Note: the PDK is modified. The flow below ran on ASAP7 with modified .lib files, in which the cells' delays, pin capacitances and power were randomly rescaled. The results are therefore not those of the original ASAP7. The other PDK files (.lef, .gds, wire RC) are unchanged.

$ cat src/rtl/display_pkg.sv
// ============================================================================
// Module   : display_pkg
// Brief    : Shared types and defaults for the display adapter timing path.
// Revision : 1.0 - initial release
// ============================================================================
`default_nettype none

package display_pkg;

  localparam int DEF_CW = 10;
  localparam int DEF_PW = 32;

  typedef enum logic [0:0] {
    IDLE = 1'b0,
    RUN  = 1'b1
  } state_e;

  // Layout shared with DataPath; do not reorder fields.
  typedef struct packed {
    logic [DEF_CW-1:0] hb;
    logic [DEF_CW-1:0] vb;
    logic [DEF_CW-1:0] aip;
    logic [DEF_CW-1:0] ail;
  } cfg_t;

endpackage

`default_nettype wire

$ cat src/rtl/raster_counter.sv
// ============================================================================
// Module   : raster_counter
// Brief    : Free-running x/y raster position counter with line/frame wrap.
// Revision : 1.0 - initial release
// ============================================================================
`default_nettype none

module raster_counter
  import display_pkg::*;
#(
  parameter int CW = DEF_CW
) (
  input  logic        clk,
  input  logic        rst_n,
  input  logic        run_i,
  input  logic        clear_i,
  input  logic [CW:0] htot_i,
  input  logic [CW:0] vtot_i,
  output logic [CW:0] x_o,
  output logic [CW:0] y_o,
  output logic        line_wrap_o,
  output logic        frame_wrap_o
);

  logic [CW:0] x_q, x_d;
  logic [CW:0] y_q, y_d;

  assign line_wrap_o  = run_i && (x_q == (htot_i - 1'b1));
  assign frame_wrap_o = line_wrap_o && (y_q == (vtot_i - 1'b1));
  assign x_o          = x_q;
  assign y_o          = y_q;

  always_comb begin
    x_d = x_q;
    y_d = y_q;
    if (clear_i) begin
      x_d = '0;
      y_d = '0;
    end else if (run_i) begin
      if (line_wrap_o) begin
        x_d = '0;
        y_d = frame_wrap_o ? '0 : y_q + 1'b1;
      end else begin
        x_d = x_q + 1'b1;
      end
    end
  end

  always_ff @(posedge clk or negedge rst_n) begin
    if (!rst_n) begin
      x_q <= '0;
      y_q <= '0;
    end else begin
      x_q <= x_d;
      y_q <= y_d;
    end
  end

endmodule

`default_nettype wire

$ cat src/rtl/display_timing_gen.sv
// ============================================================================
// Module   : display_timing_gen
// Brief    : Raster timing generator (hsync/vsync/de/coords) and pixel pump.
// Revision : 1.0 - initial release
// ============================================================================
`default_nettype none

module display_timing_gen
  import display_pkg::*;
#(
  parameter int CW   = DEF_CW,
  parameter int PW   = DEF_PW,
  parameter int HS_W = 2,
  parameter int VS_L = 1
) (
  input  logic          clk,
  input  logic          reset,
  input  logic          enable,
  input  logic [CW-1:0] hb_cfg,
  input  logic [CW-1:0] vb_cfg,
  input  logic [CW-1:0] aip_cfg,
  input  logic [CW-1:0] ail_cfg,
  input  logic [PW-1:0] pix_data,
  input  logic          pix_valid,
  output logic          pix_ready,
  output logic          hsync,
  output logic          vsync,
  output logic          de,
  output logic [PW-1:0] rgb_out,
  output logic [CW-1:0] x,
  output logic [CW-1:0] y,
  output logic          frame_start,
  output logic          underflow
);

  localparam logic [CW:0] HS_LEN_MAX = (CW+1)'(HS_W);
  localparam logic [CW:0] VS_LEN_MAX = (CW+1)'(VS_L);

  state_e        state_q, state_d;
  cfg_t          shadow_q, shadow_d;

  logic          start_ok;
  logic          load_cfg;
  logic          cnt_run;
  logic          cnt_clear;
  logic          line_wrap;
  logic          frame_wrap;

  logic [CW:0]   x_cnt, y_cnt;
  logic [CW:0]   aip_w, ail_w, hb_w, vb_w;
  logic [CW:0]   htot, vtot;
  logic [CW:0]   hs_len, vs_len;

  logic          run;
  logic          active;
  logic          hs_dec, vs_dec, fs_dec;

  logic          hsync_q, vsync_q, de_q, fs_q, uf_q;
  logic          uf_d;
  logic [PW-1:0] rgb_q, rgb_d;

  assign start_ok = enable && (aip_cfg != '0) && (ail_cfg != '0);

  // ---------------------------------------------------------------- FSM
  always_ff @(posedge clk or negedge reset) begin
    if (!reset) begin
      state_q <= IDLE;
    end else begin
      state_q <= state_d;
    end
  end

  always_comb begin
    state_d = state_q;
    case (state_q)
      IDLE:    if (start_ok) state_d = RUN;
      RUN:     if (frame_wrap && !start_ok) state_d = IDLE;
      default: state_d = IDLE;
    endcase
  end

  always_comb begin
    cnt_run   = (state_q == RUN);
    cnt_clear = (state_q == IDLE);
    load_cfg  = start_ok && ((state_q == IDLE) || frame_wrap);
  end

  // Config is only sampled at frame boundaries so a frame is never torn.
  always_comb begin
    shadow_d = shadow_q;
    if (load_cfg) begin
      shadow_d = '{hb: hb_cfg, vb: vb_cfg, aip: aip_cfg, ail: ail_cfg};
    end
  end

  always_ff @(posedge clk or negedge reset) begin
    if (!reset) begin
      shadow_q <= '0;
    end else begin
      shadow_q <= shadow_d;
    end
  end

  assign aip_w = {1'b0, shadow_q.aip};
  assign ail_w = {1'b0, shadow_q.ail};
  assign hb_w  = {1'b0, shadow_q.hb};
  assign vb_w  = {1'b0, shadow_q.vb};
  assign htot  = aip_w + hb_w;
  assign vtot  = ail_w + vb_w;

  raster_counter #(
    .CW (CW)
  ) u_raster_counter (
    .clk          (clk),
    .rst_n        (reset),
    .run_i        (cnt_run),
    .clear_i      (cnt_clear),
    .htot_i       (htot),
    .vtot_i       (vtot),
    .x_o          (x_cnt),
    .y_o          (y_cnt),
    .line_wrap_o  (line_wrap),
    .frame_wrap_o (frame_wrap)
  );

  // ---------------------------------------------------------------- decode
  assign run    = (state_q == RUN);
  assign hs_len = (hb_w < HS_LEN_MAX) ? hb_w : HS_LEN_MAX;
  assign vs_len = (vb_w < VS_LEN_MAX) ? vb_w : VS_LEN_MAX;
  assign active = run && (x_cnt < aip_w) && (y_cnt < ail_w);
  assign hs_dec = run && (x_cnt >= aip_w) && (x_cnt < (aip_w + hs_len));
  assign vs_dec = run && (y_cnt >= ail_w) && (y_cnt < (ail_w + vs_len));
  assign fs_dec = run && (x_cnt == '0) && (y_cnt == '0);

  assign pix_ready = active;

  assign rgb_d = (active && pix_valid) ? pix_data : '0;
  assign uf_d  = run && (uf_q || (active && !pix_valid));

  always_ff @(posedge clk or negedge reset) begin
    if (!reset) begin
      hsync_q <= 1'b0;
      vsync_q <= 1'b0;
      de_q    <= 1'b0;
      fs_q    <= 1'b0;
      uf_q    <= 1'b0;
      rgb_q   <= '0;
    end else begin
      hsync_q <= hs_dec;
      vsync_q <= vs_dec;
      de_q    <= active;
      fs_q    <= fs_dec;
      uf_q    <= uf_d;
      rgb_q   <= rgb_d;
    end
  end

  assign hsync       = hsync_q;
  assign vsync       = vsync_q;
  assign de          = de_q;
  assign frame_start = fs_q;
  assign underflow   = uf_q;
  assign rgb_out     = rgb_q;

  // Positions beyond the CW-bit range (large blanking) read as all-ones.
  assign x = x_cnt[CW] ? {CW{1'b1}} : x_cnt[CW-1:0];
  assign y = y_cnt[CW] ? {CW{1'b1}} : y_cnt[CW-1:0];

endmodule

`default_nettype wire

$ cat config.mk
export PLATFORM = asap7
export DESIGN_NAME = display_timing_gen
export DESIGN_NICKNAME = d
export VERILOG_FILES = /design/src/rtl/display_pkg.sv /design/src/rtl/raster_counter.sv /design/src/rtl/display_timing_gen.sv
export SDC_FILE = /design/constraint.sdc
export NUM_CORES = 1
export LEC_CHECK = 0
export BC_NLDM_LIB_FILES = /design/modified/asap7sc7p5t_AO_RVT_FF_nldm_211120.lib /design/modified/asap7sc7p5t_INVBUF_RVT_FF_nldm_220122.lib /design/modified/asap7sc7p5t_OA_RVT_FF_nldm_211120.lib /design/modified/asap7sc7p5t_SIMPLE_RVT_FF_nldm_211120.lib /design/modified/asap7sc7p5t_SEQ_RVT_FF_nldm_220123.lib
export BUFFER_PORTS_ARGS = -buffer_cell BUFx2_ASAP7_75t_R
export CAP_MARGIN = 20
export CORE_MARGIN = 2.5
export CORE_UTILIZATION = 32
export CORNER = BC
export CTS_BUF_LIST = BUFx8_ASAP7_75t_R
export DETAILED_ROUTE_END_ITERATION = 12
export HOLD_SLACK_MARGIN = 2.0
export PLACE_DENSITY_LB_ADDON = 0.1
export SYNTH_ARGS = -nofsm -noshare
export SYNTH_HDL_FRONTEND = slang
export SYNTH_SLANG_ARGS = --single-unit
$ cat constraint.sdc
# times in ps, capacitances in fF
create_clock -name clk -period 440 [get_ports clk]
set_clock_uncertainty 15 [all_clocks]
set_input_delay 88 -clock clk [delete_from_list [all_inputs] [get_ports clk]]
set_output_delay 88 -clock clk [all_outputs]
set_load 2 [all_outputs]
$ cat asap7_excerpts/config.mk
# From asap7/config.mk (excerpt)
# A value set with ?= is a default, which the design's own settings replace.
export DONT_USE_CELLS          = *x1p*_ASAP7* *xp*_ASAP7*
export DONT_USE_CELLS          += SDF* ICG*
export IO_PLACER_H             ?= M4
export IO_PLACER_V             ?= M5
export MIN_ROUTING_LAYER       ?= M2
export MIN_CLK_ROUTING_LAYER   ?= M4
export MAX_ROUTING_LAYER       ?= M7
$ cat asap7_excerpts/tech.lef
# From asap7/lef/asap7_tech_1x_201209.lef (excerpt)
LAYER M1
  TYPE ROUTING ;
  DIRECTION VERTICAL ;
  PITCH 0.036 ;
  WIDTH 0.018 ;
END M1
LAYER M2
  TYPE ROUTING ;
  DIRECTION HORIZONTAL ;
  WIDTH 0.018 ;
  PITCH 0.045 0.036 ;
END M2
LAYER M3
  TYPE ROUTING ;
  DIRECTION VERTICAL ;
  PITCH 0.036 ;
  WIDTH 0.018 ;
END M3
LAYER M4
  TYPE ROUTING ;
  DIRECTION HORIZONTAL ;
  PITCH 0.048 ;
  WIDTH 0.024 ;
END M4
LAYER M5
  TYPE ROUTING ;
  DIRECTION VERTICAL ;
  PITCH 0.048 ;
  WIDTH 0.024 ;
END M5
LAYER M6
  TYPE ROUTING ;
  DIRECTION HORIZONTAL ;
  PITCH 0.064 ;
  WIDTH 0.032 ;
END M6
LAYER M7
  TYPE ROUTING ;
  DIRECTION VERTICAL ;
  PITCH 0.064 ;
  WIDTH 0.032 ;
  TYPE ROUTING ;
  DIRECTION VERTICAL ;
END M7
# From asap7/lef/asap7sc7p5t_28_R_1x_220121a.lef (excerpt)
SITE asap7sc7p5t
  CLASS CORE ;
  SIZE 0.054 BY 0.270 ;
END asap7sc7p5t
$ cat asap7_excerpts/setRC.tcl
# From asap7/setRC.tcl (excerpt)
# kohm/um and fF/um, for estimates until the routed wires are extracted.
set_layer_rc -layer M2 -resistance 4.62311E-02 -capacitance 1.84542E-01
set_layer_rc -layer M3 -resistance 3.63251E-02 -capacitance 1.53955E-01
set_layer_rc -layer M4 -resistance 2.03083E-02 -capacitance 1.89434E-01
set_layer_rc -layer M5 -resistance 1.93005E-02 -capacitance 1.71593E-01
set_layer_rc -layer M6 -resistance 1.18619E-02 -capacitance 1.76146E-01
set_layer_rc -layer M7 -resistance 1.25311E-02 -capacitance 1.47030E-01
set_wire_rc -signal -resistance 3.23151E-02 -capacitance 1.73323E-01
set_wire_rc -clock -resistance 5.13971E-02 -capacitance 1.44549E-01
$ cat asap7_excerpts/modified/cells.lib
/* modified .lib (not the original values) */
/* Excerpt of the modified library that the flow read. It holds, for a selection of cell families,
   the type with the most instances after synthesis of the first run. It also covers part of the
   worst setup path after synthesis of the first run. Delay tables are given for some arcs of that
   path, cut to the rows and columns near its slews and loads. Where several tables fit an arc's
   edges, the slowest sets its delay; tables that set no delay on this path are left out. Further
   tables are examples, with their first few index points only. All files have the units and
   conditions of the first. Other cells, attributes and tables are omitted. */
/* /design/modified/asap7sc7p5t_AO_RVT_FF_nldm_211120.lib (modified) */
library (asap7sc7p5t_AO_RVT_FF_nldm_211120) {
  delay_model : table_lookup;
  capacitive_load_unit (1,ff);
  leakage_power_unit : "1pW";
  time_unit : "1ps";
  voltage_unit : "1V";
  nom_voltage : 0.77;
  lu_table_template (delay_template_7x7_x1) {
    variable_1 : input_net_transition;
    variable_2 : total_output_net_capacitance;
  }
  cell (AO21x2_ASAP7_75t_R) {
    area : 0.10206;
    leakage_power () {
      value : 91.9807;
    }
    pin (Y) {
      direction : output;
      function : "(A1 * A2) + (B)";
    }
    pin (A1) {
      direction : input;
      capacitance : 0.452334;
    }
    pin (A2) {
      direction : input;
      capacitance : 0.463957;
    }
    pin (B) {
      direction : input;
      capacitance : 0.464142;
    }
  }
  cell (AOI21x1_ASAP7_75t_R) {
    area : 0.11664;
    pin (Y) {
      direction : output;
      function : "(!A1 * !B) + (!A2 * !B)";
      timing () {
        related_pin : "A2";
        timing_sense : negative_unate;
        timing_type : combinational;
        cell_fall (delay_template_7x7_x1) {
          index_1 ("5, 10, 20, 40");
          index_2 ("5.76, 11.52, 23.04");
          values ( \
            "17.6898, 30.2065, 55.2065", \
            "18.779, 31.2918, 56.2892", \
            "21.0012, 33.5283, 58.548", \
            "24.8763, 37.7471, 63.025" \
          );
        }
      }
    }
    pin (A1) {
      direction : input;
      capacitance : 0.905047;
    }
    pin (A2) {
      direction : input;
      capacitance : 0.795532;
    }
    pin (B) {
      direction : input;
      capacitance : 0.906383;
    }
  }
}
/* /design/modified/asap7sc7p5t_INVBUF_RVT_FF_nldm_220122.lib (modified) */
library (asap7sc7p5t_INVBUF_RVT_FF_nldm_211120) {
  lu_table_template (delay_template_7x7_x1) {
    variable_1 : input_net_transition;
    variable_2 : total_output_net_capacitance;
  }
  cell (BUFx2_ASAP7_75t_R) {
    area : 0.0729;
    leakage_power () {
      value : 60.0152;
    }
    pin (Y) {
      direction : output;
      function : "A";
      timing () {
        related_pin : "A";
        timing_sense : positive_unate;
        timing_type : combinational;
        cell_rise (delay_template_7x7_x1) {
          index_1 ("5, 10, 20");
          index_2 ("2.88, 5.76");
          values ( \
            "13.4798, 17.1297", \
            "14.8469, 18.4991", \
            "17.2662, 20.9091" \
          );
        }
      }
    }
    pin (A) {
      direction : input;
      capacitance : 0.432782;
    }
  }
  cell (INVx1_ASAP7_75t_R) {
    area : 0.04374;
    leakage_power () {
      value : 26.7453;
    }
    pin (Y) {
      direction : output;
      function : "!A";
      timing () {
        related_pin : "A";
        timing_sense : negative_unate;
        timing_type : combinational;
        cell_fall (delay_template_7x7_x1) {
          index_1 ("10, 20, 40");
          index_2 ("0.72, 1.44");
          values ( \
            "3.95999, 5.3176", \
            "4.98574, 6.80733", \
            "6.26518, 8.72119" \
          );
        }
      }
    }
    pin (A) {
      direction : input;
      capacitance : 0.629019;
    }
  }
}
/* /design/modified/asap7sc7p5t_OA_RVT_FF_nldm_211120.lib (modified) */
library (asap7sc7p5t_OA_RVT_FF_nldm_211120) {
  lu_table_template (delay_template_7x7_x1) {
    variable_1 : input_net_transition;
    variable_2 : total_output_net_capacitance;
  }
  cell (OA21x2_ASAP7_75t_R) {
    area : 0.10206;
    leakage_power () {
      value : 140.888;
    }
    pin (Y) {
      direction : output;
      function : "(A1 * B) + (A2 * B)";
      timing () {
        related_pin : "A1";
        timing_sense : positive_unate;
        timing_type : combinational;
        cell_rise (delay_template_7x7_x1) {
          index_1 ("5, 10");
          index_2 ("1.44, 2.88, 5.76");
          values ( \
            "16.5691, 19.25, 23.842", \
            "18.1173, 20.7988, 25.3873" \
          );
        }
      }
    }
    pin (A1) {
      direction : input;
      capacitance : 0.562705;
    }
    pin (A2) {
      direction : input;
      capacitance : 0.590126;
    }
    pin (B) {
      direction : input;
      capacitance : 0.579052;
    }
  }
}
/* /design/modified/asap7sc7p5t_SIMPLE_RVT_FF_nldm_211120.lib (modified) */
library (asap7sc7p5t_SIMPLE_RVT_FF_nldm_250407) {
  lu_table_template (delay_template_7x7) {
    variable_1 : input_net_transition;
    variable_2 : total_output_net_capacitance;
  }
  power_lut_template (power_template_7x7) {
    variable_1 : input_transition_time;
    variable_2 : total_output_net_capacitance;
  }
  cell (AND2x2_ASAP7_75t_R) {
    area : 0.08748;
    cell_leakage_power : 113.323;
    leakage_power () {
      value : 113.323;
    }
    pin (Y) {
      direction : output;
      function : "(A * B)";
      internal_power () {
        related_pin : "B";
        rise_power (power_template_7x7) {
          index_1 ("5, 10");
          index_2 ("1.44, 2.88");
          values ( \
            "0.45043, 0.465471", \
            "0.443619, 0.456766" \
          );
        }
      }
    }
    pin (A) {
      direction : input;
      capacitance : 0.497664;
    }
    pin (B) {
      direction : input;
      capacitance : 0.50777;
    }
  }
  cell (AND4x1_ASAP7_75t_R) {
    area : 0.10206;
    pin (Y) {
      direction : output;
      function : "(A * B * C * D)";
      timing () {
        related_pin : "A";
        timing_sense : positive_unate;
        timing_type : combinational;
        cell_rise (delay_template_7x7) {
          index_1 ("5, 10, 20");
          index_2 ("0.72, 1.44");
          values ( \
            "14.8468, 17.0973", \
            "15.7497, 17.9992", \
            "17.7708, 20.0101" \
          );
        }
      }
    }
    pin (A) {
      direction : input;
      capacitance : 0.578679;
    }
    pin (B) {
      direction : input;
      capacitance : 0.540196;
    }
    pin (C) {
      direction : input;
      capacitance : 0.538658;
    }
    pin (D) {
      direction : input;
      capacitance : 0.554449;
    }
  }
  cell (FAx1_ASAP7_75t_R) {
    area : 0.20412;
    cell_leakage_power : 158.519;
    leakage_power () {
      value : 158.519;
    }
    pin (CON) {
      direction : output;
      function : "(!A * !B) + (!A * !CI) + (!B * !CI)";
      timing () {
        related_pin : "CI";
        timing_sense : negative_unate;
        timing_type : combinational;
        when : "(A * !B)";
        cell_fall (delay_template_7x7) {
          index_1 ("40, 80");
          index_2 ("0.72, 1.44, 2.88, 5.76");
          values ( \
            "21.5676, 26.2341, 34.1246, 47.5778", \
            "27.1093, 33.1689, 43.5678, 60.3739" \
          );
        }
      }
    }
    pin (SN) {
      direction : output;
      function : "(A * B * !CI) + (A * !B * CI) + (!A * B * CI) + (!A * !B * !CI)";
    }
    pin (A) {
      direction : input;
      capacitance : 1.69592;
    }
    pin (B) {
      direction : input;
      capacitance : 1.86084;
    }
    pin (CI) {
      direction : input;
      capacitance : 1.37057;
    }
  }
  cell (NAND2x1_ASAP7_75t_R) {
    area : 0.08748;
    cell_leakage_power : 50.3857;
    leakage_power () {
      value : 50.3857;
    }
    pin (Y) {
      direction : output;
      function : "(!A) + (!B)";
      timing () {
        related_pin : "A";
        timing_sense : negative_unate;
        timing_type : combinational;
        cell_rise (delay_template_7x7) {
          index_1 ("5, 10");
          index_2 ("0.72, 1.44, 2.88");
          values ( \
            "8.45288, 10.6353, 14.8777", \
            "10.2394, 12.4349, 16.7062" \
          );
        }
      }
    }
    pin (A) {
      direction : input;
      capacitance : 0.798445;
    }
    pin (B) {
      direction : input;
      capacitance : 0.799607;
    }
  }
  cell (NOR2x1_ASAP7_75t_R) {
    area : 0.08748;
    cell_leakage_power : 61.4697;
    leakage_power () {
      value : 61.4697;
    }
    pin (Y) {
      direction : output;
      function : "(!A * !B)";
      timing () {
        related_pin : "A";
        timing_sense : negative_unate;
        timing_type : combinational;
        cell_rise (delay_template_7x7) {
          index_1 ("5, 10");
          index_2 ("0.72, 1.44, 2.88");
          values ( \
            "4.66781, 5.96741, 8.50925", \
            "5.50625, 6.84733, 9.40188" \
          );
        }
      }
    }
    pin (A) {
      direction : input;
      capacitance : 0.81708;
    }
    pin (B) {
      direction : input;
      capacitance : 0.828143;
    }
  }
  cell (OR3x1_ASAP7_75t_R) {
    area : 0.08748;
    cell_leakage_power : 88.8242;
    leakage_power () {
      value : 88.8242;
    }
    pin (Y) {
      direction : output;
      function : "(A) + (B) + (C)";
    }
    pin (A) {
      direction : input;
      capacitance : 0.490271;
    }
    pin (B) {
      direction : input;
      capacitance : 0.45989;
    }
    pin (C) {
      direction : input;
      capacitance : 0.484701;
    }
  }
  cell (OR3x2_ASAP7_75t_R) {
    area : 0.10206;
    pin (Y) {
      direction : output;
      function : "(A) + (B) + (C)";
      timing () {
        related_pin : "C";
        timing_sense : positive_unate;
        timing_type : combinational;
        cell_fall (delay_template_7x7) {
          index_1 ("20, 40");
          index_2 ("2.88, 5.76");
          values ( \
            "31.4345, 36.3921", \
            "34.6023, 39.6305" \
          );
        }
      }
    }
    pin (A) {
      direction : input;
      capacitance : 0.490928;
    }
    pin (B) {
      direction : input;
      capacitance : 0.45985;
    }
    pin (C) {
      direction : input;
      capacitance : 0.482556;
    }
  }
  cell (TIEHIx1_ASAP7_75t_R) {
    area : 0.04374;
    cell_leakage_power : 0.726471;
    leakage_power () {
      value : 0.726471;
    }
    pin (H) {
      direction : output;
      function : "1";
    }
  }
  cell (XNOR2x2_ASAP7_75t_R) {
    area : 0.16038;
    cell_leakage_power : 103.425;
    leakage_power () {
      value : 103.425;
    }
    pin (Y) {
      direction : output;
      function : "(A * B) + (!A * !B)";
      timing () {
        related_pin : "B";
        timing_sense : non_unate;
        timing_type : combinational;
        cell_rise (delay_template_7x7) {
          index_1 ("10, 20, 40");
          index_2 ("1.44, 2.88");
          values ( \
            "24.5752, 27.1359", \
            "27.552, 30.1111", \
            "31.6219, 34.1836" \
          );
        }
      }
      internal_power () {
        related_pin : "B";
        rise_power (power_template_7x7) {
          index_1 ("5, 10, 20");
          index_2 ("1.44, 2.88");
          values ( \
            "0.93532, 0.95008", \
            "0.926385, 0.940262", \
            "0.920968, 0.935123" \
          );
        }
      }
    }
    pin (A) {
      direction : input;
      capacitance : 1.13635;
    }
    pin (B) {
      direction : input;
      capacitance : 1.06506;
    }
  }
}
/* /design/modified/asap7sc7p5t_SEQ_RVT_FF_nldm_220123.lib (modified) */
library (asap7sc7p5t_SEQ_RVT_FF_nldm_220123) {
  lu_table_template (delay_template_7x7) {
    variable_1 : input_net_transition;
    variable_2 : total_output_net_capacitance;
  }
  power_lut_template (passive_power_template_7x1) {
    variable_1 : input_transition_time;
  }
  cell (DFFASRHQNx1_ASAP7_75t_R) {
    area : 0.37908;
    leakage_power () {
      value : 143.003;
    }
    pin (QN) {
      direction : output;
      function : "IQN";
      timing () {
        related_pin : "CLK";
        timing_sense : non_unate;
        timing_type : rising_edge;
        cell_rise (delay_template_7x7) {
          index_1 ("5, 10, 20");
          index_2 ("0.72, 1.44");
          values ( \
            "28.0774, 30.7616", \
            "29.2288, 31.9208", \
            "31.2868, 33.979" \
          );
        }
      }
    }
    pin (CLK) {
      direction : input;
      capacitance : 0.447805;
      internal_power () {
        when : "(!D * !RESETN * !SETN * !QN)";
        rise_power (passive_power_template_7x1) {
          index_1 ("5, 10");
          values ( \
            "0.36795, 0.362626" \
          );
        }
      }
    }
    pin (D) {
      direction : input;
      capacitance : 0.554852;
    }
    pin (RESETN) {
      direction : input;
      capacitance : 0.714589;
    }
    pin (SETN) {
      direction : input;
      capacitance : 1.03637;
    }
    ff (IQN,IQNN) {
      clear : "!SETN";
      clocked_on : "CLK";
      next_state : "!D";
      preset : "!RESETN";
    }
  }
}
# results with the modified .lib
======== Yosys cells after proc, flatten, opt, wreduce, memory -nomap -nowiden ========
Cells that the tools add are included.
storage, ports and cells
  output and inout bits ................... 58
  word-level logic and storage cells ...... 71
  register bits ........................... 100
  input bits .............................. 76
cells by class
  magnitude comparators ................... 8
  equal/unequal tests ..................... 3
  bitwise logic cells ..................... 1
  muxes and demuxes ....................... 13
  add/sub/neg operators ................... 8
  reduce and logical (&&, ||, !) cells .... 25
operator list
  kind                                                  count
  2-to-1 mux 11 bit                                     5
  adder 10 x 10 -> 11 bit                               4
  2-to-1 mux 10 bit                                     4
  2-to-1 mux 32 bit                                     1
  adder 11 x 1 -> 11 bit (second input constant)        2
  equality test 11 bit                                  2
  >= comparator 11 x 10 -> 1 bit                        2
  logical NOT 11 bit                                    2
  < comparator 11 x 10 -> 1 bit                         2
  < comparator 11 bit                                   2
  subtractor 11 x 1 -> 11 bit (second input constant)   2
  nonzero test 10 bit                                   2
  logical AND 1 bit                                     17
  < comparator 10 x 1 -> 1 bit (second input constant)  1
  < comparator 10 x 2 -> 1 bit (second input constant)  1
  logical NOT 1 bit                                     2
  logical OR 1 bit                                      2
  2-to-1 mux 1 bit                                      2
  != test 2 x 1 -> 1 bit (second input constant)        1
  case mux 1 bit (2 select lines)                       1
  NOT 1 bit                                             1

======== Depth between registers and ports, before layout ========
Gate-level depths: netlist of the first run.
  depth after elaboration ................. 8
  mapped depth ............................ 20

======== Modules after synthesis ========
Synthesis of the first run repeated with hierarchy kept, for this count alone.
second synthesis, totals
  cell total of the unflattened synthesis .. 805
  area total of the unflattened synthesis .. 105.661 µm²
by module, submodules not included
  module              area an instance (µm²)  cells each  instances
  display_timing_gen  75.787                  570         1
  raster_counter      29.874                  235         1

======== Worst setup path after synthesis of the first run ========
No wires, ideal clock.
  path type ............................... register to register
  from .................................... register shadow_q, in the netlist ail_w[1]
  to ...................................... register shadow_q, in the netlist aip_w[4]
  setup slack ............................. 34.0 ps
  stages on the path, launching flop included .. 19
  setup time .............................. 4.0 ps
  data arrival time ....................... 387.0 ps
  buffers on the path ..................... 3
  data required time ...................... 421.0 ps
  cells stage by stage .................... DFFASRHQNx1 > BUFx2 > XOR2x2 > OR2x2 > BUFx2 > FAx1 > INVx1 > FAx1 > INVx1 > FAx1 > FAx1 > XNOR2x2 > AND4x1 > AND4x1 > AND5x1 > AOI21x1 > OR3x2 > BUFx6f > AO21x2
between the ends
  cells in the longest elaborated chain, start to end .. 6
ends and longest elaborated chain
  element                      line                       RTL
  start, declared              display_timing_gen.sv:40   cfg_t shadow_q, shadow_d;
  start signal, assigned       display_timing_gen.sv:100  shadow_q <= shadow_d;
  adder 10 x 10 -> 11 bit      display_timing_gen.sv:109  assign vtot = ail_w + vb_w;
  subtractor 11 x 1 -> 11 bit  raster_counter.sv:29       assign frame_wrap_o = line_wrap_o && (y_q == (vtot_i - 1'b1));
  equality test 11 bit         raster_counter.sv:29
  logical AND 1 bit            raster_counter.sv:29
  logical OR 1 bit             display_timing_gen.sv:85   load_cfg = start_ok && ((state_q == IDLE) || frame_wrap);
  logical AND 1 bit            display_timing_gen.sv:85
Every way passes these cells.
A chain may end at the register's enable or synchronous reset.

======== Worst setup path in the final report of the first run ========
  from .................................... register shadow_q[21] in the netlist's numbering
  to ...................................... register shadow_q, in the netlist aip_w[6]
The elaborated chain is that of the path after synthesis.

======== Use of the excerpt's cells after synthesis of the first run ========
cells by type
  library cell      count  area (µm²)
  INVx1             110    4.811
  DFFASRHQNx1       100    37.908
  AND2x2            68     5.949
  AND4x1            57     5.817
  BUFx2             54     3.937
  NAND2x1           51     4.461
  AO21x2            40     4.082
  XNOR2x2           39     6.255
  OR3x1             28     2.449
  OA21x2            23     2.347
  NOR2x1            12     1.050
  AOI21x1           11     1.283
  FAx1              7      1.429
  OR3x2             1      0.102
  TIEHIx1           1      0.044
  other types (29)  233    28.854
  total             835    110.779

======== Cell delays on the worst setup path before layout of the first run ========
No wires, ideal clock.
launch
  path type ............................... register to register
  launch clock arrival .................... 0.0 ps
arc by arc
  library cell  arc        edge in and out  slew at the input (ps)  load (fF)  cell delay (ps)
  DFFASRHQNx1   CLK to QN  rise to rise     0.0                     0.43       25.9
  BUFx2         A to Y     rise to rise     8.7                     4.87       17.0
  XOR2x2        B to Y     rise to fall     15.5                    1.57       24.3
  OR2x2         A to Y     fall to fall     10.0                    0.43       16.9
  BUFx2         A to Y     fall to fall     5.8                     1.37       12.1
  FAx1          CI to CON  fall to rise     6.1                     0.63       14.9
  INVx1         A to Y     rise to fall     26.9                    1.37       7.3
  FAx1          CI to CON  fall to rise     8.8                     0.63       15.8
  INVx1         A to Y     rise to fall     27.1                    1.37       7.3
  FAx1          CI to CON  fall to rise     8.8                     2.00       24.0
  FAx1          CI to CON  rise to fall     42.6                    2.08       30.3
  FAx1          CON to SN  fall to rise     40.1                    1.07       21.0
  XNOR2x2       B to Y     rise to rise     38.3                    0.55       29.7
  AND4x1        D to Y     rise to rise     8.0                     0.58       16.6
  AND4x1        A to Y     rise to rise     7.4                     0.46       14.5
  AND5x1        B to Y     rise to rise     6.9                     1.26       22.2
  AOI21x1       A2 to Y    rise to fall     12.0                    5.82       19.4
  OR3x2         C to Y     fall to fall     34.0                    3.99       35.6
  BUFx6f        A to Y     fall to fall     17.8                    5.30       15.3
  AO21x2        A2 to Y    fall to fall     7.3                     0.55       17.2
at the end point
  data arrival time ....................... 387.0 ps
  data required time ...................... 421.0 ps
  setup slack ............................. 34.0 ps

# results with the modified .lib
==> impl_summary.log, run 1 <==
[metrics] count of pins on the block boundary: 134
[metrics] clock group share of total power: 22.3%
[metrics] main area contributors after synthesis: DFFASRHQNx1 (34%), XNOR2x2 (5.6%), AND2x2 (5.4%), AND4x1 (5.3%), INVx1 (4.3%)
[metrics] type of the worst min-delay path: reg -> reg
[metrics] maximum level of the CTS H-tree: 3
[metrics] Clock Path Buffers: 2
[metrics] layout overhead on the synthesized area: 14.15%
[metrics] peak supply drop: 2.895 mV
[metrics] area of all placed cells without fillers: 126.5 um^2
[metrics] largest net degree at the start of global routing: between 40 and 50
[metrics] post-cts sizing count: 0
[metrics] CTS Buf Count: 9
[metrics] average instance area after synthesis: 0.1327 um^2
[metrics] nature of the critical path startpoint: flip-flop
[metrics] count of unique library cells instantiated by Yosys: 44
[metrics] share of the clock period used by the worst path: 94.37%
[metrics] setup repair after global routing missed its margin: false
[metrics] source of the worst register-to-register timing path: shadow_q[21]$_DFFE_PN0P_
[metrics] final worst path period need: 415.2 ps
[metrics] source of the worst hold timing path: underflow$_DFF_PN0_
[metrics] mean number of vias per cell: 6.891
[metrics] FF-to-FF path depth: 16
[metrics] routability congestion estimate: 0.5555
[metrics] power per cell area: 7398 nW/um^2
[metrics] net load switching power: 358.9 uW
[metrics] Buffers on Ports: around 130
[metrics] Tot GR Track Use: 6.085%
[metrics] clock net sink count: 100
[metrics] worst reg2reg path endpoint: aip_w[6]$_DFFE_PN0P_
[metrics] instance count of the mapped netlist: 835
[metrics] Initial Utilization: about a third
[metrics] total number of nets in the final design: between 1,000 and 1,500
[metrics] Placement Cell Area: 124.0 um^2
[metrics] CTS tree: done
[metrics] data arrival time at the worst-slack endpoint: 434 ps
[metrics] slew of the pin with the lowest slew margin: ~150 ps
[metrics] clock transition at the register clock pins on the worst setup and hold paths after CTS: 16 ps
[metrics] most frequent cell after synthesis: INVx1
[metrics] Setup Viol. Count Final: 0
[metrics] number of synthesis warnings: 1
[metrics] detailed router's first-iteration violation count: 183
[metrics] Max transition margin: 53.78%
[metrics] sum of overflow across all layers after global routing: 0
[metrics] horizontal extent of the die: 23.61 um
[metrics] layout cell share with drive strength beyond 1: 39.75%
[metrics] first-pass GRT wire length: 4.293 mm
[metrics] library cell occupying the most area in the post-synthesis netlist: DFFASRHQNx1
[metrics] net switching fraction of the power: 38.37%
[metrics] Skew-Pair Late Insertion Delay: 40 ps
[metrics] capturing element type of the critical path: flip-flop
[metrics] share of async-settable or async-resettable flops after synthesis: 100.0%
[metrics] area of the core region: ~340 um^2
[metrics] leakage power figure: 64.27 nW
[metrics] hold_buf cts: 0
[metrics] clk root buf: BUFx8
[metrics] Sum Neg Setup Slack: 0 ps
[metrics] number of detailed-route iterations in the first pass: 3
[metrics] area of the mapped netlist: 110.8 um^2
[metrics] floorplan die area: between 500 and 600 um^2
[metrics] Inserted Diodes: 0
[metrics] outcome: finished, final reports clean
[metrics] Crit path required time: around 460 ps
[metrics] critical path start-end classification: reg -> reg
[metrics] most frequent cells after synthesis: INVx1 (110), DFFASRHQNx1 (100), AND2x2 (68), AND4x1 (57), BUFx2 (54)
[metrics] worst hold stages: 2
[metrics] Max Fanout on Critical Path: 18
[metrics] max_cap viols: 0
[metrics] number of placement rows: approximately 70
[metrics] setup slack of the worst register-to-register path: ~25 ps
[metrics] count of unresolved DRC violations after routing: 0
[metrics] DP Wirelength: 2.306 mm
[metrics] Post-CTS Setup Inserts: 0
[metrics] destination of the worst hold path: underflow$_DFF_PN0_
[metrics] Yosys reg bits: 100
[metrics] cell-internal power: 576.5 uW
[metrics] Seq pwr share: a little under 40%
[metrics] hold violation count in the final report: 0
[metrics] number of global-route vias before repair: 7,239
[metrics] DIE HEIGHT: 23.61 um
[metrics] post-synth top area share: between 30% and 40%
[metrics] Slew Limit Fails: 0
[metrics] part of the Yosys area used for sequential elements: 34.22%
[metrics] most common flop cell mapped by yosys: DFFASRHQNx1
[metrics] routed length per placed instance: 2.483 um
[metrics] logic gate share of total power: between 30% and 40%
[metrics] maximum clock frequency: 2408 MHz
[metrics] total via count after detailed routing: 7,994
[metrics] detailed-route wire length: between 2 and 3 mm
[metrics] count of antenna-violating nets left after detailed routing: 0
## registers in the layout, indices dropped and copies added (netlist names)
name and count:
u_raster_counter.y_o 11, hb_w 10, cnt_run 1, de 1
vsync 1, rgb_out 32, ail_w 10, frame_start 1
underflow 1, hsync 1, aip_w 10, u_raster_counter.x_o 11
shadow_q 10
## worst max path at each step
stage                                  start  slack, ps  cells past startpoint              endpoint
global route        shadow_q[21]$_DFFE_PN0P_          9                     16   hb_w[7]$_DFFE_PN0P_
global placement    shadow_q[21]$_DFFE_PN0P_         34                     16  aip_w[9]$_DFFE_PN0P_
detailed placement  shadow_q[21]$_DFFE_PN0P_         31                     16  aip_w[9]$_DFFE_PN0P_
CTS                 shadow_q[21]$_DFFE_PN0P_         27                     16  aip_w[9]$_DFFE_PN0P_
floorplan               ail_w[1]$_DFFE_PN0P_         34                     18  aip_w[4]$_DFFE_PN0P_
finish              shadow_q[21]$_DFFE_PN0P_         25                     16  aip_w[6]$_DFFE_PN0P_
## through the flow
stage | util (%) | hold WS, ps | worst slack [ps] | power [mW] | cells
floorplan | - | 23.30 | 33.99 | 0.6578 | 934
global placement | 36.46 | 21.80 | 33.84 | 0.7362 | 1144
detailed placement | 36.46 | 22.00 | 31.22 | 0.7354 | 1144
CTS | 37.18 | 22.21 | 27.49 | 0.9438 | 1160
global route | 37.18 | 23.58 | 9.339 | 0.9745 | 1160
finish | 37.18 | 21.84 | 24.75 | 0.9355 | 1160
## power groups by stage
stage	registers [mW]	clock network [mW]	logic, mW
after CTS	0.360	0.214	0.370
after floorplan	0.314	0	0.344
final	0.360	0.208	0.367
after detailed placement	0.366	0	0.370
after global routing	0.363	0.224	0.388
after global placement	0.366	0	0.370
## layout make-up
cell class | count | area [um^2]
inverter | 110 | 4.811
clock buffer | 9 | 1.575
sequential | 100 | 37.91
fill | 1766 | 213.6
timing repair buffer | 149 | 11.21
tap | 136 | 3.966
multi-input combinational | 549 | 61.72
tie | 100 | 4.374
clock inverter | 7 | 0.8894
## per-layer routing
layer	up-vias	track usage, %	wire length, um
M7	-	0	0
M6	0	0	0
M5	2	1.465	85
M4	60	2.398	251
M3	346	10.60	1205
M2	4520	15.38	1338
M1	3066	-	-
## cell families (layout without fill, tap and decap cells)
family | count (synthesis) | in the layout | share of synthesized area, %
fa+ha+maj | 14 | 14 | 2.119
compound gates | 186 | 186 | 19.69
other cells | 1 | 100 | 0.03948
flops | 100 | 100 | 34.22
simple gates | 278 | 278 | 23.53
xor+xnor | 71 | 71 | 10.37
buf+inv | 185 | 275 | 10.03
## layout by cell type, fill, tap and decap left out, types with 4 or more instances in the layout
| master | count |
|---|---|
| NAND3x1 | 4 |
| AND4x1 | 57 |
| AO221x1 | 4 |
| FAx1 | 7 |
| BUFx8 | 9 |
| AOI21x1 | 11 |
| BUFx3 | 14 |
| AND5x1 | 7 |
| NOR2x1 | 12 |
| INVx5 | 4 |
| OA211x2 | 14 |
| AND2x2 | 68 |
| AOI22x1 | 6 |
| OR3x1 | 28 |
| AO22x1 | 4 |
| AND3x1 | 18 |
| AOI211x1 | 6 |
| BUFx2 | 133 |
| AO21x2 | 40 |
| INVx1 | 111 |
| OAI22x1 | 6 |
| AO32x1 | 11 |
| OAI21x1 | 17 |
| OA21x2 | 23 |
| MAJx2 | 7 |
| OR2x2 | 14 |
| XNOR2x2 | 39 |
| OR4x1 | 14 |
| TIEHIx1 | 100 |
| AO21x1 | 31 |
| NAND2x1 | 51 |
| XOR2x2 | 25 |
| XNOR2x1 | 6 |
| DFFASRHQNx1 | 100 |
## critical path, stage by stage (launching register included)
cell and delay, ps:
DFFASRHQNx1 38, XOR2x2 27, OR2x2 19, FAx1 16, INVx1 7, FAx1 17
INVx1 8, FAx1 26, FAx1 53, XNOR2x2 30, AND4x1 17, AND4x1 15
AND5x1 22, AOI21x1 9, OR3x2 37, BUFx6f 20, AO21x2 23
(Power assumes the default switching activity.)
==> run 2: changes to the inputs <==
- GPL_TIMING_DRIVEN: unset -> 0
# results with the modified .lib
==> impl_summary.log, run 2 (synthesis gave the netlist of run 1 again) <==
[metrics] count of pins on the block boundary: 134 (unchanged)
[metrics] Clock Path Buffers: 2 (unchanged)
[metrics] Post-Layout Cell Count: 1,227 (+5.8%)
[metrics] commonest non-fill, non-tap cells in the layout: BUFx2 (183), INVx1 (110), DFFASRHQNx1 (100), TIEHIx1 (100), AND2x2 (68)
[metrics] Setup Viol. Count Final: 0 (unchanged)
[metrics] peak supply drop: 2.301 mV (-21%)
[metrics] total via count after detailed routing: 8,307 (+3.9%)
[metrics] CTS tree: done
[metrics] maximum clock frequency: 2363 MHz (-1.9%)
[metrics] data arrival time at the worst-slack endpoint: 437 ps (+4 ps)
[metrics] hold_ws: 27.41 ps (+5.579 ps)
[metrics] share of the clock period used by the worst path: 96.18% (+1.8 points)
[metrics] Buffers on Ports: 133 (unchanged)
[metrics] leakage power figure: 70.02 nW (+9.0%)
[metrics] setup repair after global routing missed its margin: false
[metrics] first-pass GRT wire length: 4.455 mm (+3.8%)
[metrics] final worst-path setup slack: 16.80 ps (-7.952 ps)
[metrics] layout overhead on the synthesized area: 19.70%
[metrics] number of placement rows: 68 (unchanged)
[metrics] source of the worst register-to-register timing path: ail_w[1]$_DFFE_PN0P_
[metrics] count of unresolved DRC violations after routing: 0 (unchanged)
[metrics] max reg flops: 32 (unchanged)
[metrics] nature of the critical path startpoint: flip-flop
[metrics] post-route core utilization: 38.99% (+1.8 points)
[metrics] layout cell share with drive strength beyond 1: 43.54% (+3.8 points)
[metrics] hold violation count in the final report: 0 (unchanged)
[metrics] hold_buf cts: 0 (unchanged)
[metrics] clock transition at the register clock pins on the worst setup and hold paths after CTS: 14 ps (-2 ps)
[metrics] filler instances: 1,811 (+2.5%)
[metrics] Slew Limit Fails: 0 (unchanged)
[metrics] clk root buf: BUFx8
[metrics] max_cap viols: 0 (unchanged)
[metrics] power per cell area: 7135 nW/um^2 (-3.6%)
[metrics] Crit path required time: 454 ps (-4 ps)
[metrics] clock net sink count: 100 (unchanged)
[metrics] Max transition margin: 81.45% (+28 points)
[metrics] number of global-route vias before repair: 7,410 (+2.4%)
[metrics] horizontal extent of the die: 23.61 um (unchanged)
[metrics] routed length per placed instance: 2.458 um (-1.0%)
[metrics] DP Wirelength: 2.433 mm (+5.5%)
[metrics] outcome: finished, final reports clean
[metrics] floorplan die area: 557.2 um^2 (unchanged)
[metrics] Sum Neg Setup Slack: 0 ps (unchanged)
[metrics] detailed router's first-iteration violation count: 154 (-16%)
[metrics] Skew-Pair Late Insertion Delay: 38 ps (about the same)
[metrics] slew of the pin with the lowest slew margin: 59.35 ps (-88.56 ps)
[metrics] Tot GR Track Use: 6.385% (+0.30 points)
[metrics] routability congestion estimate: 0.5456 (-1.8%)
[metrics] source of the worst hold timing path: hb_w[4]$_DFFE_PN0P_
[metrics] Initial Utilization: 32.58% (unchanged)
[metrics] Inst Count DP: 1,205 (+5.3%)
[metrics] DIE HEIGHT: 23.61 um (unchanged)
[metrics] detailed-route wire length: 3.016 mm (+4.7%)
[metrics] largest net degree at the start of global routing: 50 (+14%)
[metrics] CTS Buf Count: 9 (unchanged)
[metrics] pre-CTS setup slack: 4.409 ps (-26.81 ps)
[metrics] area of the core region: 340.1 um^2 (unchanged)
[metrics] commonest non-fill, non-tap cell in the layout: BUFx2
[metrics] setup slack of the worst register-to-register path: 17 ps (-8 ps)
[metrics] type of the worst min-delay path: reg -> reg
[metrics] number of detailed-route iterations in the first pass: 6 (+3)
[metrics] Inserted Diodes: 0 (unchanged)
[metrics] maximum level of the CTS H-tree: 3 (unchanged)
[metrics] crit path from: ail_w[1]$_DFFE_PN0P_
[metrics] Max Fanout on Critical Path: 10 (-8)
[metrics] total number of nets in the final design: 1,169 (+6.1%)
[metrics] count of antenna-violating nets left after detailed routing: 0 (unchanged)
[metrics] sum of overflow across all layers after global routing: 0 (unchanged)
[metrics] capturing element type of the critical path: flip-flop
[metrics] mean number of vias per cell: 6.770 (-1.8%)
[metrics] final worst path period need: 423.2 ps (+7.952 ps)
[metrics] critical path start-end classification: reg -> reg
## run 2: metal layers
metal	vias up	share of wire (%)	global-route usage, %	routed length [um]
M3	350	44	11.59	1313
M7	-	0	0	0
M5	0	2.4	1.487	72
M1	3198	-	-	-
M4	59	8.1	2.302	244
M6	0	0	0	0
M2	4700	46	15.82	1385
## run 2: per-stage QoR
step                total power [mW]  cell area [um^2]
global route                  0.9915             132.6
floorplan                     0.6578             115.1
CTS                           0.9573             131.8
global placement              0.7458             128.8
detailed placement            0.7480             129.4
finish                        0.9461             132.6
## run 2: area by class of cell
class | instances | area (um^2) | share of cell area (%)
clock inverters | 5 | 0.4228 | 0.3189
inverters | 110 | 4.811 | 3.628
multi-input cells | 549 | 61.72 | 46.54
clock buffers | 11 | 1.925 | 1.451
flip-flops and latches | 100 | 37.91 | 28.59
tie cells | 100 | 4.374 | 3.299
repair buffers | 141 | 10.86 | 8.191
well taps | 136 | 3.966 | 2.991
plain buffers | 75 | 6.619 | 4.992
## run 2: report_power, final
group	internal (mW)	switching [mW]	leakage (nW)
Clock	0.0914	0.116	1.41
Sequential	0.298	0.0124	7.89
Combinational	0.210	0.218	60.7
Total	0.600	0.346	70.0
## run 2: worst paths after layout
check                           cells past startpoint                           endpoint
worst min register to register                      1                hb_w[4]$_DFFE_PN0P_
worst max register to register                     19               ail_w[9]$_DFFE_PN0P_
max in group asynchronous                           3  u_raster_counter.x_o[4]$_DFF_PN0_
min in group asynchronous                           1           shadow_q[27]$_DFFE_PN0P_
worst min-delay path                                1                hb_w[4]$_DFFE_PN0P_
worst max-delay path                               19               ail_w[9]$_DFFE_PN0P_
## run 2: repair_timing
item	CTS	global route
setup buffers	0	5
gates resized for setup	0	14
endpoints found under the setup margin	0	40
## run 2: worst max-delay path, cell delays in order, from the launching register on
cell and delay [ps]:
DFFASRHQNx1 30, BUFx3 16, XOR2x2 24, OR2x2 17, BUFx2 12, FAx1 15
INVx1 7, FAx1 16, INVx1 8, FAx1 28, FAx1 50, XNOR2x2 29
AND4x1 17, AND4x1 16, AND5x1 24, AO21x1 17, BUFx4f 16, BUFx6f 16
AND4x1 20, AO21x2 14
==> run 3: changes to the inputs <==
- REMOVE_ABC_BUFFERS: unset -> 1
# results with the modified .lib
==> impl_summary.log, run 3 (synthesis gave the netlist of run 1 again) <==
[metrics] critical-path cell with the highest stage delay: FAx1
[metrics] DP Wirelength: 2.266 mm (-6.8%)
[metrics] routability congestion estimate: 0.5442 (-0.26%)
[metrics] maximum clock frequency: 2379 MHz (+0.67%)
[metrics] hold violation count in the final report: 0 (unchanged)
[metrics] critical path start-end classification: reg -> reg
[metrics] Inserted Diodes: 0 (unchanged)
[metrics] clk root buf: BUFx8
[metrics] area of the core region: 340.1 um^2 (unchanged)
[metrics] commonest non-fill, non-tap cell in the layout: BUFx2
[metrics] Setup Viol. Count Final: 0 (unchanged)
[metrics] Initial Utilization: 32.58% (unchanged)
[metrics] max reg flops: 32 (unchanged)
[metrics] final worst path period need: 420.4 ps (-2.822 ps)
[metrics] nature of the critical path startpoint: flip-flop
[metrics] detailed-route wire length: 2.929 mm (-2.9%)
[metrics] Inst Count DP: 1,134 (-5.9%)
[metrics] count of antenna-violating nets left after detailed routing: 0 (unchanged)
[metrics] outcome: finished, final reports clean
[metrics] CTS tree: done
[metrics] sequence of cells on the critical path: XOR2x2 > OR2x2 > FAx1 > INVx1 > FAx1 > INVx1 > FAx1 > FAx1 > XNOR2x2 > AND4x1 > AND4x1 > AND5x1 > AO21x2 > BUFx12 > AND4x1 > AO21x2
[metrics] Slew Limit Fails: 0 (unchanged)
[metrics] total number of nets in the final design: 1,103 (-5.6%)
[metrics] first-pass GRT wire length: 4.312 mm (-3.2%)
[metrics] dominant delay contributor by cell family on the critical path: adder cells
[metrics] Max transition margin: 44.64% (-37 points)
[metrics] pre-CTS setup slack: -36.18 ps (-40.59 ps)
[metrics] peak supply drop: 1.970 mV (-14%)
[metrics] layout cell share with drive strength beyond 1: 40.00% (-3.5 points)
[metrics] Clock Path Buffers: 2 (unchanged)
[metrics] total via count after detailed routing: 8,018 (-3.5%)
[metrics] crit-path max cell delay: 50 ps (about the same)
[metrics] routed length per placed instance: 2.523 um (+2.6%)
[metrics] type of the worst min-delay path: reg -> reg
[metrics] setup repair after global routing missed its margin: false
[metrics] sum of overflow across all layers after global routing: 0 (unchanged)
[metrics] number of placement rows: 68 (unchanged)
[metrics] leakage power figure: 65.91 nW (-5.9%)
[metrics] capturing element type of the critical path: flip-flop
[metrics] mean number of vias per cell: 6.906 (+2.0%)
[metrics] number of detailed-route iterations in the first pass: 4 (-2)
[metrics] clock transition at the register clock pins on the worst setup and hold paths after CTS: 17 ps (+3 ps)
[metrics] largest net degree at the start of global routing: 43 (-14%)
[metrics] cell seen most often among critical-path stages: FAx1
[metrics] clock net sink count: 100 (unchanged)
[metrics] floorplan die area: 557.2 um^2 (unchanged)
[metrics] commonest non-fill, non-tap cells in the layout: BUFx2 (133), INVx1 (110), DFFASRHQNx1 (100), TIEHIx1 (100), AND2x2 (68)
[metrics] maximum level of the CTS H-tree: 3 (unchanged)
[metrics] Buffers on Ports: 133 (unchanged)
[metrics] routed wire length on M3: 1.265 mm (-3.7%)
[metrics] count of unresolved DRC violations after routing: 0 (unchanged)
[metrics] Tot GR Track Use: 6.203% (-0.18 points)
[metrics] count of pins on the block boundary: 134 (unchanged)
[metrics] detailed router's first-iteration violation count: 220 (+43%)
[metrics] Max Fanout on Critical Path: 18 (+8)
[metrics] Total Power: 942.2 uW (-0.41%)
[metrics] share of the clock period used by the worst path: 95.54% (-0.64 points)
[metrics] Skew-Pair Late Insertion Delay: 39 ps (about the same)
[metrics] Crit path required time: 454 ps (about the same)
[metrics] WL M4: 240 um (-1.6%)
[metrics] Post-Layout Cell Count: 1,161 (-5.4%)
[metrics] horizontal extent of the die: 23.61 um (unchanged)
[metrics] final worst-path setup slack: 19.62 ps (+2.822 ps)
[metrics] layout overhead on the synthesized area: 15.75%
[metrics] buffering stage count on the worst path with inverters included: 3 (-3)
[metrics] slew of the pin with the lowest slew margin: 177.2 ps (+117.8 ps)
[metrics] Sum Neg Setup Slack: 0 ps (unchanged)
[metrics] DIE HEIGHT: 23.61 um (unchanged)
[metrics] power per cell area: 7348 nW/um^2 (+3.0%)
[metrics] CTS Buf Count: 9 (unchanged)
[metrics] filler instances: 1,864 (+2.9%)
[metrics] M2 layer wirelength in the final routing: 1.305 mm (-5.8%)
[metrics] max_cap viols: 0 (unchanged)
[metrics] number of global-route vias before repair: 7,080 (-4.5%)
[metrics] data arrival time at the worst-slack endpoint: 434 ps (-3 ps)
[run 3: final timing paths]
kind / startpoint / endpoint / cells after the start / slack (ps)
max: shadow_q[21]$_DFFE_PN0P_ / ail_w[0]$_DFFE_PN0P_ / 16 / 20
min: underflow$_DFF_PN0_ / underflow$_DFF_PN0_ / 2 / 26
max reg2reg: shadow_q[21]$_DFFE_PN0P_ / ail_w[0]$_DFFE_PN0P_ / 16 / 20
min reg2reg: underflow$_DFF_PN0_ / underflow$_DFF_PN0_ / 2 / 26
max in group asynchronous: reset / hb_w[4]$_DFFE_PN0P_ / 2 / 304
min in group asynchronous: reset / rgb_out[15]$_DFF_PN0_ / 1 / 50
[run 3: metrics by stage]
| step | hold slack (ps) | instance area, um^2 | util (%) |
|---|---|---|---|
| after floorplan | 22.32 | 108.8 | - |
| after global placement | 25.22 | 122.5 | 36.01 |
| after detailed placement | 25.63 | 124.1 | 36.50 |
| after CTS | 25.89 | 127.5 | 37.50 |
| after global routing | 27.05 | 128.2 | 37.71 |
| final | 25.86 | 128.2 | 37.71 |
[run 3: area by class of cell]
| cell class | instances | area [um^2] | area share [%] |
|---|---|---|---|
| multi-input combinational | 551 | 62.02 | 48.37 |
| sequential | 100 | 37.91 | 29.56 |
| timing repair buffer | 148 | 12.15 | 9.471 |
| inverter | 110 | 4.811 | 3.752 |
| tie | 100 | 4.374 | 3.411 |
| tap | 136 | 3.966 | 3.093 |
| clock buffer | 10 | 1.750 | 1.364 |
| clock inverter | 6 | 1.254 | 0.9778 |
[run 3: per-layer routing]
| metal | vias up | track usage, % | share of wire (%) |
|---|---|---|---|
| M3 | 332 | 11.11 | 43 |
| M6 | 0 | 0 | 0 |
| M1 | 3070 | - | - |
| M5 | 0 | 1.892 | 4.0 |
| M7 | - | 0 | 0 |
| M4 | 74 | 2.184 | 8.2 |
| M2 | 4542 | 15.20 | 45 |
[run 3: timing repair]
action / CTS / global route
cloned: 2 / 0
hold buffers: 0 / 0
endpoints found under the setup margin: 40 / 38
setup buffers: 1 / 8
pin swaps: 4 / 1
gates resized for setup: 4 / 0
[run 3: tightest hold or removal path, cell delays in order, from the launching register on]
cell	delay, ps
DFFASRHQNx1	29
INVx1	6
AO32x1	16
[run 3: power breakdown]
part	switching (mW)	internal (mW)
Sequential	0.0614	0.298
Clock	0.132	0.0890
Combinational	0.163	0.198
